===== config.mk =====
export PLATFORM = asap7
export DESIGN_NAME = int_priority_ctrl
export DESIGN_NICKNAME = d
export VERILOG_FILES = /design/src/rtl/int_priority_ctrl.sv
export SDC_FILE = /design/constraint.sdc
export NUM_CORES = 1
export LEC_CHECK = 0
export BUFFER_PORTS_ARGS = -buffer_cell BUFx2_ASAP7_75t_R
export CAP_MARGIN = 40
export CORE_ASPECT_RATIO = 0.8
export CORE_MARGIN = 2
export CORE_UTILIZATION = 49
export CORNER = BC
export CTS_BUF_LIST = BUFx16f_ASAP7_75t_R
export DETAILED_ROUTE_END_ITERATION = 7
export PLACE_DENSITY_LB_ADDON = 0.15
export SLEW_MARGIN = 25
export SYNTH_ARGS = -nofsm -noshare
export SYNTH_HDL_FRONTEND = slang
export SYNTH_SLANG_ARGS = --single-unit

===== constraint.sdc =====
# times in ps, capacitances in fF
create_clock -name fastClk -period 320 [get_ports fastClk]
set_input_delay 64 -clock fastClk [delete_from_list [all_inputs] [get_ports fastClk]]
set_output_delay 64 -clock fastClk [all_outputs]
set_load 0.5 [all_outputs]

===== src/rtl/int_priority_ctrl.sv =====
// int_priority_ctrl: multi-source interrupt controller for the 6502C core.
// It synchronises active-low request lines and latches the edge-type ones.
// It applies per-source enables and the global I-flag mask, then selects a
// winner by fixed priority (index 0 is the highest).
// The winner is handed to the control FSM through a take/done handshake,
// together with its vector address.
// Optional build macro INT_LOSTEDGE_EN adds the sticky `lost` output and the
// `lost_clr` input. These report edges that merged into a pending bit that
// was already set.
module int_priority_ctrl #(
  parameter int                 NUM_SRC   = 4,
  parameter int                 IDX_W     = 2,
  parameter logic [NUM_SRC-1:0] EDGE_MASK = 4'b0011,
  parameter logic [NUM_SRC-1:0] NMI_MASK  = 4'b0011,
  parameter logic [15:0]        VEC_BASE  = 16'hFFF8
) (
  input  logic               fastClk,
  input  logic               RES_L,
  input  logic [NUM_SRC-1:0] src_l,
  input  logic [NUM_SRC-1:0] en,
  input  logic               mask_i,
  input  logic               take,
  input  logic               done,
  output logic               req,
  output logic [IDX_W-1:0]   active_idx,
  output logic [15:0]        vec_addr,
  output logic               in_service,
`ifdef INT_LOSTEDGE_EN
  output logic [NUM_SRC-1:0] lost,
  input  logic               lost_clr,
`endif
  output logic [NUM_SRC-1:0] pending
);

  typedef enum logic {IDLE, SERVICE} state_t;

  state_t             state_reg;
  logic [NUM_SRC-1:0] s1_reg;
  logic [NUM_SRC-1:0] s2_reg;
  logic [NUM_SRC-1:0] prev_reg;
  logic [NUM_SRC-1:0] pending_reg;
  logic [NUM_SRC-1:0] pending_next;
  logic [NUM_SRC-1:0] edge_det;
  logic [NUM_SRC-1:0] clr_grant;
  logic [NUM_SRC-1:0] elig;
  logic [IDX_W-1:0]   winner;
  logic [15:0]        win_vec;
  logic [IDX_W-1:0]   active_idx_reg;
  logic [15:0]        vec_addr_reg;
  logic               grant;

  // Per-source edge detect, eligibility and next pending value
  generate
    for (genvar gi = 0; gi < NUM_SRC; gi++) begin : g_src
      assign edge_det[gi]  = EDGE_MASK[gi] & prev_reg[gi] & ~s2_reg[gi];
      assign clr_grant[gi] = grant & (winner == IDX_W'(gi));
      // Edge bits: a fresh edge beats a clearing grant in the same cycle.
      // Level bits: simply follow the synchronised line.
      assign pending_next[gi] = EDGE_MASK[gi]
                              ? (edge_det[gi] | (pending_reg[gi] & ~clr_grant[gi]))
                              : ~s2_reg[gi];
      assign elig[gi] = pending_reg[gi] & (NMI_MASK[gi] | (en[gi] & ~mask_i));
    end
  endgenerate

  // Fixed priority: lowest eligible index wins (scan high to low, last hit sticks)
  always_comb begin
    winner = '0;
    for (int i = NUM_SRC - 1; i >= 0; i--) begin
      if (elig[i]) begin
        winner = IDX_W'(i);
      end
    end
  end

  assign win_vec = VEC_BASE + (16'(winner) << 1);
  assign req     = (state_reg == IDLE) & (|elig);
  assign grant   = (state_reg == IDLE) & take & req;

  // Synchroniser chain and pending latch; flops idle high (inactive)
  always_ff @(posedge fastClk) begin
    if (!RES_L) begin
      s1_reg      <= '1;
      s2_reg      <= '1;
      prev_reg    <= '1;
      pending_reg <= '0;
    end else begin
      s1_reg      <= src_l;
      s2_reg      <= s1_reg;
      prev_reg    <= s2_reg;
      pending_reg <= pending_next;
    end
  end

  // Grant FSM: capture winner on take, hold it until done; reset drops a grant
  always_ff @(posedge fastClk) begin
    if (!RES_L) begin
      state_reg      <= IDLE;
      active_idx_reg <= '0;
      vec_addr_reg   <= VEC_BASE;
    end else begin
      case (state_reg)
        IDLE: begin
          if (grant) begin
            state_reg      <= SERVICE;
            active_idx_reg <= winner;
            vec_addr_reg   <= win_vec;
          end
        end
        SERVICE: begin
          // done has priority; take is ignored until IDLE is reached
          if (done) begin
            state_reg <= IDLE;
          end
        end
        default: state_reg <= IDLE;
      endcase
    end
  end

  assign active_idx = active_idx_reg;
  assign vec_addr   = vec_addr_reg;
  assign in_service = (state_reg == SERVICE);
  assign pending    = pending_reg;

`ifdef INT_LOSTEDGE_EN
  logic [NUM_SRC-1:0] lost_reg;
  logic [NUM_SRC-1:0] lost_set;

  // An edge landing on an already-pending edge bit is a lost interrupt
  assign lost_set = edge_det & pending_reg & EDGE_MASK;

  // Sticky lost flags; a new loss beats a simultaneous clear
  always_ff @(posedge fastClk) begin
    if (!RES_L) begin
      lost_reg <= '0;
    end else begin
      lost_reg <= (lost_reg & ~{NUM_SRC{lost_clr}}) | lost_set;
    end
  end

  assign lost = lost_reg;
`endif

endmodule


* Word level (Yosys, flattened, before mapping) *
Index checks and enable logic that the tools add are counted.

operators by class
  equality and inequality tests = 1
  add/sub/neg operators = 1
  reductions and logical operators = 3
  bitwise operators = 23
  mux-type cells = 7

operators with widths
  cell                                                                    count
  1-bit bitwise AND                                                       13
  2-bit two-way mux                                                       4
  1-bit inverter                                                          8
  4-bit by 4-bit adder with 5-bit output (first input constant)           1
  4-bit OR reduction                                                      1
  2-bit by 1-bit equality test with 1-bit output (second input constant)  1
  2-bit zero test                                                         1
  1-bit two-way mux                                                       2
  1-bit OR                                                                2
  1-bit one-hot mux with 2 select lines                                   1
  2-bit AND reduction                                                     1

word-level totals
  register bits after elaboration = 33

* Longest topological paths before layout *
Gate-level depths: netlist (run 1).

  depth in word-level cells = 12
  depth in mapped cells = 4

* Worst setup path before layout (run 1) *
Ideal clock, no wire load.

  kind = input port to output port
  start point = input mask_i
  end point = output req
  cell stages on the path = 4
  path buffers = 0
  arrival = 119.6 ps
  setup slack = 136.4 ps
  cells stage by stage = INVx1 > AND3x2 > OR3x1 > AND2x2

on the way
  cells in the longest elaborated chain, start to end = 5
  elaborated cells between the ends (all ways) = 7
  those cells by class = bitwise: 6; reduce/logical: 1

ends and longest elaborated chain
  element                          RTL line  text
  start, declared                  21        input logic mask_i,
  1-bit inverter *                 62        assign elig[gi] = pending_reg[gi] & (NMI_MASK[gi] | (en[gi] & ~mask_i));
  1-bit bitwise AND (2 in series)  62
  4-bit OR reduction *             77        assign req = (state_reg == IDLE) & (|elig);
  1-bit bitwise AND *              77
  end, declared                    24        output logic req,

Mark *: on every way between the ends. The rest lies on a longest branch, timed or not.

* Worst setup path in the final report (run 1) *
Same ends and word-level chain as after synthesis.

==> metrics.md, run 1 <==
| Metric | Value |
|---|---|
| Outcome | `completed` |
| WP data arrival | `148 ps` |
| Ratio of final minimum period to clock period | `66.1%` |
| Register area share after synthesis | `49.9%` |
| Fmax | `4730 MHz` |
| CP max stage cell | `AND3x2` |
| Finished Layout Cells | `126` |
| FF+latch count, synth | `17` |
| Die span in y | `8.03 um` |
| Clk root buf | `BUFx16f` |
| Via density | `4.52` |
| Inst Count DP | `122` |
| Top post-synthesis cells by count | `BUFx2, DFFHQNx1, INVx1, NAND2x1, OR2x2` |
| Post-DP HPWL | `152 um` |
| Clock sink count | `17` |
| Setup crit end kind | `output port` |
| Gr ovfl total | `0` |
| Part of the power in registers | `38.9%` |
| FF/Latch Area | `between 4 and 5 um2` |
| Post-Syn Area | `9.94 um2` |
| # fillers | `110` |
| I/O Buffers | `20` |
| Drt total wl | `175 um` |
| Core area | `18.8 um2` |
| DP Area | `roughly 12 um2` |
| Initial core utilization | `53.0%` |
| Design area | `roughly 13 um2` |
| RSZ-0062 raised after global routing | `no` |
| Relative slew slack | `86.0%` |
| Worst skew pair latency | `28 ps` |
| Int Pwr | `0.000180 W` |
| H-tree depth | `1` |
| CTS Buf Count | `3` |
| Critical path class | `input port to output port` |
| Diodes inserted | `0` |
| Post-synth top flop | `DFFHQNx1` |
| DR WL/cell | `1.39 um` |
| Drt drc | `0` |
| Hold crit path type | `flip-flop to flip-flop` |
| Post-synth cell types | `20` |
| Data required time of the critical path | `256 ps` |
| Row count | `14` |
| Syn_area_per_cell | `~0.13 um2` |
| Initial DRT Pass Iterations | `2` |
| Gpl congestion | `0.489` |
| Clk pwr share | `53.4%` |
| Min Tclk post-route | `about 210 ps` |
| Cell accounting for the most synthesized area | `DFFHQNx1` |
| Final hold vios | `0` |
| Startpoint types | `input port` |
| Synth top area share | `49.9%` |
| Vias in the first global route | `approximately 570` |
| Vias | `569` |
| CTS tree | `done` |
| Setup TNS | `0 ps` |
| Synthesis warning total | `1` |
| Critical path's top delay family | `simple AND/OR/NAND/NOR gates` |
| LEAKAGE | `7.44 nW` |
| Starting DRT DRC Count | `20` |
| Maxcap violations | `0` |
| Layout cell share with drive strength beyond 1 | `37.8%` |
| Max VDD drop | `slightly above 6000 uV` |
| Switch share | `19.0%` |
| Resized Gates After CTS | `0` |
| Multi-input logic area | `3.08 um2` |
| Clock buffer depth | `2` |
| Global-route wire length before repair | `260 um` |
| Fin Clk Skew | `about 1.4 ps` |
| Largest net degree at the start of global routing | `14` |
| Critical-path cell list | `BUFx2 > INVx1 > AND3x2 > OR3x1 > AND2x2 > BUFx2` |
| Final net count | `112` |
| Number of I/O pins | `37` |
| Logic pwr share | `under 10%` |
| Crit path top cell by count | `BUFx2` |
| Async S/R FF share, synth | `0%` |
| Worst-path maximum fanout | `3` |
| Hold buffer count at CTS | `0` |
| Post-route ant nets | `0` |
| Cells after Synth | `79` |
| Slew Limit Fails | `0` |
| Power Dens Cells | `17700 nW/um2` |
| Reg clk slew, reported paths | `between 7 and 8 ps` |
| Die area | `72.6 um2` |
| Final setup vio count | `0` |
| Actual slew at the worst max-slew pin | `44.8 ps` |
| Synth top area cells | `DFFHQNx1, BUFx2, NAND2x1` |
| Sw power | `approximately 0.000042 W` |
| Post-CTS Setup Bufs | `0` |
| Bufs and invs on worst path | `3` |
| Worst path max stage delay | `23 ps` |
| Area growth, synth to finish | `25.8%` |
| Die W | `~9.0 um` |
| Total GRT Usage | `2.91%` |
metal layers:
layer	GRT usage, %	wire length (um)
M2	4.92	65
M3	4.87	69
M4	2.13	18
M5	2.68	21
M6	0	0
M7	0	0
placed cells by master, fill, tap and decap left out, drive strengths merged:
master	n
AO32	2
AOI221	1
DFFHQN	17
TIELO	1
AND2	4
AND3	4
INV	13
BUF	23
TIEHI	13
OR2	4
NOR2	2
OA22	1
OAI21	1
NAND2	8
AO21	2
OR3	1
OA21	1
final cells by class:
class                   count  area share (%)
well taps                  28            6.53
clock inverters             1           0.350
inverters                  12            4.66
flip-flops and latches     17            39.6
repair buffers             20            11.7
clock buffers               3            7.69
multi-input cells          31            24.6
tie cells                  14            4.90
power groups by stage:
stage	Clock [W]	Combinational (W)	Sequential, W
floorplan	0	0.0000150	0.0000879
global placement	0	0.0000168	0.0000880
detailed placement	0	0.0000170	0.0000880
CTS	0.000119	0.0000170	0.0000865
global route	0.000122	0.0000183	0.0000865
finish	0.000118	0.0000170	0.0000864
cells by family (layout without fill, tap and decap cells):
| group | Yosys count | in the layout | synth area share [%] |
|---|---|---|---|
| buffers and inverters | 29 | 36 | 18.3 |
| AND/OR/NAND/NOR | 23 | 23 | 21.1 |
| flip-flops | 17 | 17 | 49.9 |
| AO/OA/AOI/OAI | 8 | 8 | 9.82 |
| other | 2 | 14 | 0.880 |
stage by stage:
step	util (%)	worst slack [ps]	power [W]	hold WS [ps]
floorplan	-	136	0.000103	30.4
detailed placement	61.3	108	0.000105	30.6
global placement	61.3	108	0.000105	30.5
global route	66.6	106	0.000227	31.0
finish	66.6	108	0.000222	30.2
CTS	66.6	107	0.000223	30.9
worst paths after layout:
| kind | to | from | depth (start not counted) | slack [ps] |
|---|---|---|---|---|
| setup / recovery | req | mask_i | 6 | 108 |
| hold / removal | s2_reg[0] | s1_reg[0] | 1 | 30 |
| setup reg to reg | active_idx[1] | in_service | 4 | 198 |
| hold reg to reg | s2_reg[0] | s1_reg[0] | 1 | 30 |
Note: power is estimated with default switching activity, not from simulation.
==> run 2, diff against run 1 <==
--- a/config.mk
+++ b/config.mk
@@ -9,7 +9,7 @@
 export CAP_MARGIN = 40
 export CORE_ASPECT_RATIO = 0.8
 export CORE_MARGIN = 2
-export CORE_UTILIZATION = 49
+export CORE_UTILIZATION = 46
 export CORNER = BC
 export CTS_BUF_LIST = BUFx16f_ASAP7_75t_R
 export DETAILED_ROUTE_END_ITERATION = 7
==> constraint.sdc (replaced) <==
# times in ps, capacitances in fF
create_clock -name fastClk -period 200 [get_ports fastClk]
set_input_delay 40 -clock fastClk [delete_from_list [all_inputs] [get_ports fastClk]]
set_output_delay 40 -clock fastClk [all_outputs]
set_load 0.5 [all_outputs]
==> metrics.md, run 2 (synthesis gave the netlist of run 1 again) <==
| Metric | Value |
|---|---|
| Layout cell share with drive strength beyond 1 | `37.8% (unchanged)` |
| Hold crit path type | `input port to flip-flop` |
| Critical path class | `flip-flop to output port` |
| Worst path max stage delay | `45 ps (+22 ps)` |
| Bufs and invs on worst path | `1 (-2)` |
| DRT M2 WL | `60 um (-7.7%)` |
| Ratio of final minimum period to clock period | `between 80% and 90%` |
| Reg clk slew, reported paths | `7 ps (about the same)` |
| I/O Buffers | `20 (unchanged)` |
| Post-CTS Setup Bufs | `0 (unchanged)` |
| Actual slew at the worst max-slew pin | `44.0 ps (-0.741 ps)` |
| Critical path's top delay family | `simple AND/OR/NAND/NOR gates` |
| Outcome | `completed` |
| Setup TNS | `0 ps (unchanged)` |
| Data required time of the critical path | `160 ps (-96 ps)` |
| Layout Utilization | `64.5% (-2.1 points)` |
| Clock sink count | `17 (unchanged)` |
| Vias in the first global route | `575 (+1.1%)` |
| Gr ovfl total | `0 (unchanged)` |
| Min Tclk post-route | `179 ps` |
| Crit path from | `pending[1]` |
| Fmax | `5590 MHz` |
| Gpl congestion | `0.489 (about the same)` |
| Vias | `586 (+3.0%)` |
| Starting DRT DRC Count | `15 (-25%)` |
| CP max stage cell | `DFFHQNx1` |
| Critical-path cell list | `NAND2x1 > OR3x1 > AND2x2 > BUFx2` |
| Via density | `4.65 (+3.0%)` |
| Post-route ant nets | `0 (unchanged)` |
| Total GRT Usage | `2.90% (-0.013 points)` |
| Relative slew slack | `86.2% (+0.23 points)` |
| WP data arrival | `139 ps (-9 ps)` |
| Post-DP HPWL | `153 um (+0.53%)` |
| Row count | `14 (unchanged)` |
| Setup crit end kind | `output port` |
| Leading cell types in the layout, fill and taps excluded | `BUFx2, DFFHQNx1, TIEHIx1, INVx1, NAND2x1` |
| Die W | `9.20 um (+1.8%)` |
| Die span in y | `8.16 um (+1.6%)` |
| Worst hold slack | `26.2 ps (-3.98 ps)` |
| Total length of routed M3 wires | `71 um (+2.9%)` |
| Worst-path maximum fanout | `4 (+1)` |
| Area growth, synth to finish | `25.8% (unchanged)` |
| Commonest non-fill, non-tap cell in the layout | `BUFx2` |
| Largest net degree at the start of global routing | `14 (unchanged)` |
| Worst hold path cell count | `2 (+1)` |
| Startpoint types | `flip-flop` |
| CTS Buf Count | `3 (unchanged)` |
| Slew Limit Fails | `0 (unchanged)` |
| Final setup vio count | `0 (unchanged)` |
| Final hold vios | `0 (unchanged)` |
| CP endpoint | `req` |
| FF-to-FF path depth | `4 (unchanged)` |
| CTS tree | `done` |
| Clk root buf | `BUFx16f` |
| Hold buffer count at CTS | `0 (unchanged)` |
| DP Area | `11.5 um2 (unchanged)` |
| RSZ-0062 raised after global routing | `no` |
| Register-to-register setup slack | `78 ps (-120 ps)` |
| LEAKAGE | `7.44 nW (unchanged)` |
| Resized Gates After CTS | `0 (unchanged)` |
| FF-to-FF Start | `in_service` |
| Max VDD drop | `9400 uV (+52%)` |
| CP Depth | `4 (-2)` |
| Maxcap violations | `0 (unchanged)` |
| R2R Path End | `active_idx[1]` |
| Power Dens Cells | `28300 nW/um2 (+60%)` |
| Die area | `75.0 um2 (+3.4%)` |
| H-tree depth | `1 (unchanged)` |
| Design area | `12.5 um2 (unchanged)` |
| Fin Clk Skew | `1.36 ps (-0.0150 ps)` |
| DR WL/cell | `1.37 um (-1.7%)` |
| Clock buffer depth | `2 (unchanged)` |
| Final net count | `112 (unchanged)` |
| Diodes inserted | `0 (unchanged)` |
| Drt total wl | `172 um (-1.7%)` |
| Worst skew pair latency | `28 ps (about the same)` |
| Drt drc | `0 (unchanged)` |
| Core area | `19.4 um2 (+3.3%)` |
| WL M4 | `28 um (+56%)` |
| Initial DRT Pass Iterations | `2 (unchanged)` |
| Initial core utilization | `51.3% (-1.7 points)` |
| Number of I/O pins | `37 (unchanged)` |
| Global-route wire length before repair | `275 um (+5.8%)` |
==> run 2: cell counts in the layout (fill, tap and decap cells not counted) <==
No cell type changed its count.
==> run 2: power breakdown <==
group	internal [W]	switching [W]
Sequential	0.000135	0.00000310
Clock	0.000138	0.0000512
Combinational	0.0000145	0.0000127
==> run 2: stage by stage <==
stage	std cells	power, W	setup WS [ps]
2_1_floorplan	91	0.000165	64.4
3_3_place_gp	122	0.000168	36.3
3_5_place_dp	122	0.000168	36.3
4_1_cts	126	0.000356	20.2
5_1_grt	126	0.000363	16.8
6_report	126	0.000354	21.0
==> run 2: worst min path at each step <==
stage | from | to | slack [ps]
floorplan | s1_reg[0] | s2_reg[0] | 30
CTS | src_l[1] | s1_reg[1] | 26
global placement | s1_reg[1] | s2_reg[1] | 30
global route | src_l[1] | s1_reg[1] | 26
finish | src_l[1] | s1_reg[1] | 26
detailed placement | s1_reg[1] | s2_reg[1] | 31
==> run 2: area by class of cell <==
type	count	area [um2]
Tap cell	28	0.816
Clock inverter	1	0.0437
Fill cell	108	6.88
Sequential cell	17	4.96
Timing Repair Buffer	20	1.46
Multi-Input combinational cell	31	3.08
Tie cell	14	0.612
Clock buffer	3	0.962
Inverter	12	0.583
==> run 2: per-layer routing <==
layer / global-route usage, % / part of all wire [%]
M2: 4.91 / 35
M3: 4.97 / 41
M4: 2.85 / 16
M5: 1.75 / 7.0
M6: 0 / 0
M7: 0 / 0
==> run 3, diff against run 2 <==
--- a/config.mk
+++ b/config.mk
@@ -9,7 +9,7 @@
 export CAP_MARGIN = 40
 export CORE_ASPECT_RATIO = 0.8
 export CORE_MARGIN = 2
-export CORE_UTILIZATION = 46
+export CORE_UTILIZATION = 41
 export CORNER = BC
 export CTS_BUF_LIST = BUFx16f_ASAP7_75t_R
 export DETAILED_ROUTE_END_ITERATION = 7
==> constraint.sdc (replaced) <==
# times in ps, capacitances in fF
create_clock -name fastClk -period 160 [get_ports fastClk]
set_input_delay 32 -clock fastClk [delete_from_list [all_inputs] [get_ports fastClk]]
set_output_delay 32 -clock fastClk [all_outputs]
set_load 0.5 [all_outputs]
==> metrics.md, run 3 (synthesis gave the netlist of run 1 again) <==
| Metric | Value |
|---|---|
| Outcome | `complete, but fails checks` |
| Failing checks | `setup timing` |
| Max VDD drop | `16200 uV (+73%)` |
| Register-to-register setup slack | `27 ps (-51 ps)` |
| FF-to-FF path depth | `6 (+2)` |
| Setup crit end kind | `output port` |
| Worst skew pair latency | `28 ps (about the same)` |
| Hold crit path type | `input port to flip-flop` |
| Reg clk slew, reported paths | `8 ps (about the same)` |
| Final net count | `117 (+4.5%)` |
| Int Pwr | `0.000417 W (+45%)` |
| DR WL/cell | `1.37 um (+0.24%)` |
| Critical-path cell list | `INVx3 > AND3x2 > OR3x1 > AND2x2 > BUFx2` |
| Starting DRT DRC Count | `4 (-11)` |
| Total GRT Usage | `3.07% (+0.17 points)` |
| R2R Path End | `in_service` |
| Commonest non-fill, non-tap cell in the layout | `BUFx2` |
| Crit path from | `pending[3]` |
| Row count | `15 (+1)` |
| Resized Gates After CTS | `0 (unchanged)` |
| Power Dens Cells | `38300 nW/um2 (+35%)` |
| CP endpoint | `req` |
| CTS tree | `done` |
| Gpl congestion | `0.478 (-2.2%)` |
| Die area | `79.9 um2 (+6.5%)` |
| Initial core utilization | `45.5% (-5.8 points)` |
| Layout Utilization | `60.7% (-3.8 points)` |
| Post-route ant nets | `0 (unchanged)` |
| Inst Count DP | `125 (+2.5%)` |
| Busiest layer in global routing | `M3` |
| Slew Limit Fails | `0 (unchanged)` |
| Fmax | `5910 MHz` |
| FF-to-FF Start | `pending[3]` |
| Ratio of final minimum period to clock period | `106%` |
| Diodes inserted | `0 (unchanged)` |
| Clock buffer depth | `2 (unchanged)` |
| CTS Buf Count | `3 (unchanged)` |
| Post-DP HPWL | `155 um (+1.6%)` |
| Part of the power in registers | `33.8% (-5.2 points)` |
| H-tree depth | `1 (unchanged)` |
| Actual slew at the worst max-slew pin | `44.1 ps (+0.0533 ps)` |
| RSZ-0062 raised after global routing | `yes` |
| Die span in y | `8.40 um (+3.0%)` |
| Initial DRT Pass Iterations | `2 (unchanged)` |
| Relative slew slack | `86.2% (about the same)` |
| Area growth, synth to finish | `33.6%` |
| Global Route M2 Usage | `5.48% (+0.57 points)` |
| Global-route track usage on M3 | `5.57% (+0.60 points)` |
| Drt drc | `0 (unchanged)` |
| Finished Layout Cells | `133 (+5.6%)` |
| Final setup vio count | `1 (+1)` |
| Vias in the first global route | `637 (+11%)` |
| Global-route wire length before repair | `291 um (+5.8%)` |
| Final hold vios | `0 (unchanged)` |
| Worst-path maximum fanout | `2 (-2)` |
| I/O Buffers | `20 (unchanged)` |
| Clk pwr share | `58.5% (+5.2 points)` |
| M4 usage | `2.86% (+0.015 points)` |
| Clock sink count | `17 (unchanged)` |
| Maxcap violations | `0 (unchanged)` |
| Fin Clk Skew | `0.803 ps (-0.554 ps)` |
| Critical path class | `flip-flop to output port` |
| Setup ws final | `-9.17 ps (-30.2 ps)` |
| Worst path max stage delay | `39 ps (-6 ps)` |
| Die W | `9.51 um (+3.3%)` |
| Largest net degree at the start of global routing | `12 (-2)` |
| Logic pwr share | `7.6% (about the same)` |
| Startpoint types | `flip-flop` |
| Number of I/O pins | `37 (unchanged)` |
| Vias | `605 (+3.2%)` |
| Drt total wl | `182 um (+5.8%)` |
| Switch share | `18.0% (-0.88 points)` |
| CP max stage cell | `DFFHQNx1` |
| Data required time of the critical path | `128 ps (-32 ps)` |
| Hold buffer count at CTS | `0 (unchanged)` |
| LEAKAGE | `8.23 nW (+11%)` |
| Layout cell share with drive strength beyond 1 | `41.7% (+4.0 points)` |
| Clk root buf | `BUFx16f` |
| Core area | `21.9 um2 (+13%)` |
| Design area | `13.3 um2 (+6.2%)` |
| Via density | `4.55 (-2.2%)` |
| Sw power | `0.0000918 W (+37%)` |
| # fillers | `128 (+19%)` |
| DP Area | `11.6 um2 (+1.3%)` |
| Gr ovfl total | `0 (unchanged)` |
| Leading cell types in the layout, fill and taps excluded | `BUFx2, DFFHQNx1, TIEHIx1, INVx1, NAND2x1` |
| Min Tclk post-route | `169 ps` |
| WP data arrival | `137 ps (-2 ps)` |
-- run 3: changes by cell type in the layout (fill, tap and decap cells not counted) --
cell     previous run  this run
BUFx16f             3         4
INVx1              11        10
BUFx3               0         5
-- run 3: routing by layer --
metal	wire length, um	share of wire [%]
M7	0	0
M6	0	0
M5	8	4.4
M4	27	15
M3	75	41
M2	71	39
-- run 3: metrics by stage --
step	setup WS, ps	TNS (ps)	hold WS (ps)	power, W
2_1_floorplan	35.1	0	30.4	0.000206
3_3_place_gp	11.4	0	30.5	0.000210
3_5_place_dp	11.8	0	30.7	0.000211
4_1_cts	-10.3	-10.3	17.9	0.000510
5_1_grt	-12.8	-12.8	17.6	0.000520
6_report	-9.17	-9.17	18.6	0.000509
-- run 3: layout make-up --
type	count	area, um2	share of cell area (%)
clock buffer	4	1.28	9.66
inverter	12	0.583	4.39
multi-input combinational	31	3.08	23.2
sequential	17	4.96	37.3
tap	30	0.875	6.59
tie	14	0.612	4.61
timing repair buffer	25	1.90	14.3
-- run 3: power groups by stage --
stage,combinational (W),clock [W],sequential (W)
6_report,0.0000389,0.000298,0.000172
5_1_grt,0.0000416,0.000306,0.000172
4_1_cts,0.0000368,0.000301,0.000173
3_5_place_dp,0.0000347,0,0.000176
3_3_place_gp,0.0000344,0,0.000176
2_1_floorplan,0.0000300,0,0.000176
-- run 3: what timing repair did --
item	in CTS	in global routing
setup buffers	2	2
gates cloned	0	0
pin swaps	1	1
endpoints found under the setup margin	1	1
-- run 3: how the worst min path moves through the flow --
stage	slack (ps)	depth (start not counted)	end	start
after CTS	18	2	s1_reg[1]	src_l[1]
final	19	2	s1_reg[1]	src_l[1]
after global placement	30	1	s2_reg[1]	s1_reg[1]
after detailed placement	31	1	s2_reg[1]	s1_reg[1]
after global routing	18	2	s1_reg[1]	src_l[1]
after floorplan	30	1	s2_reg[0]	s1_reg[0]
-- run 3: worst max-delay path, delay by kind of cell, from the launching register on --
kind / cells / cell delay, ps
simple gates: 3 / 51
flops: 1 / 39
buf+inv: 2 / 19
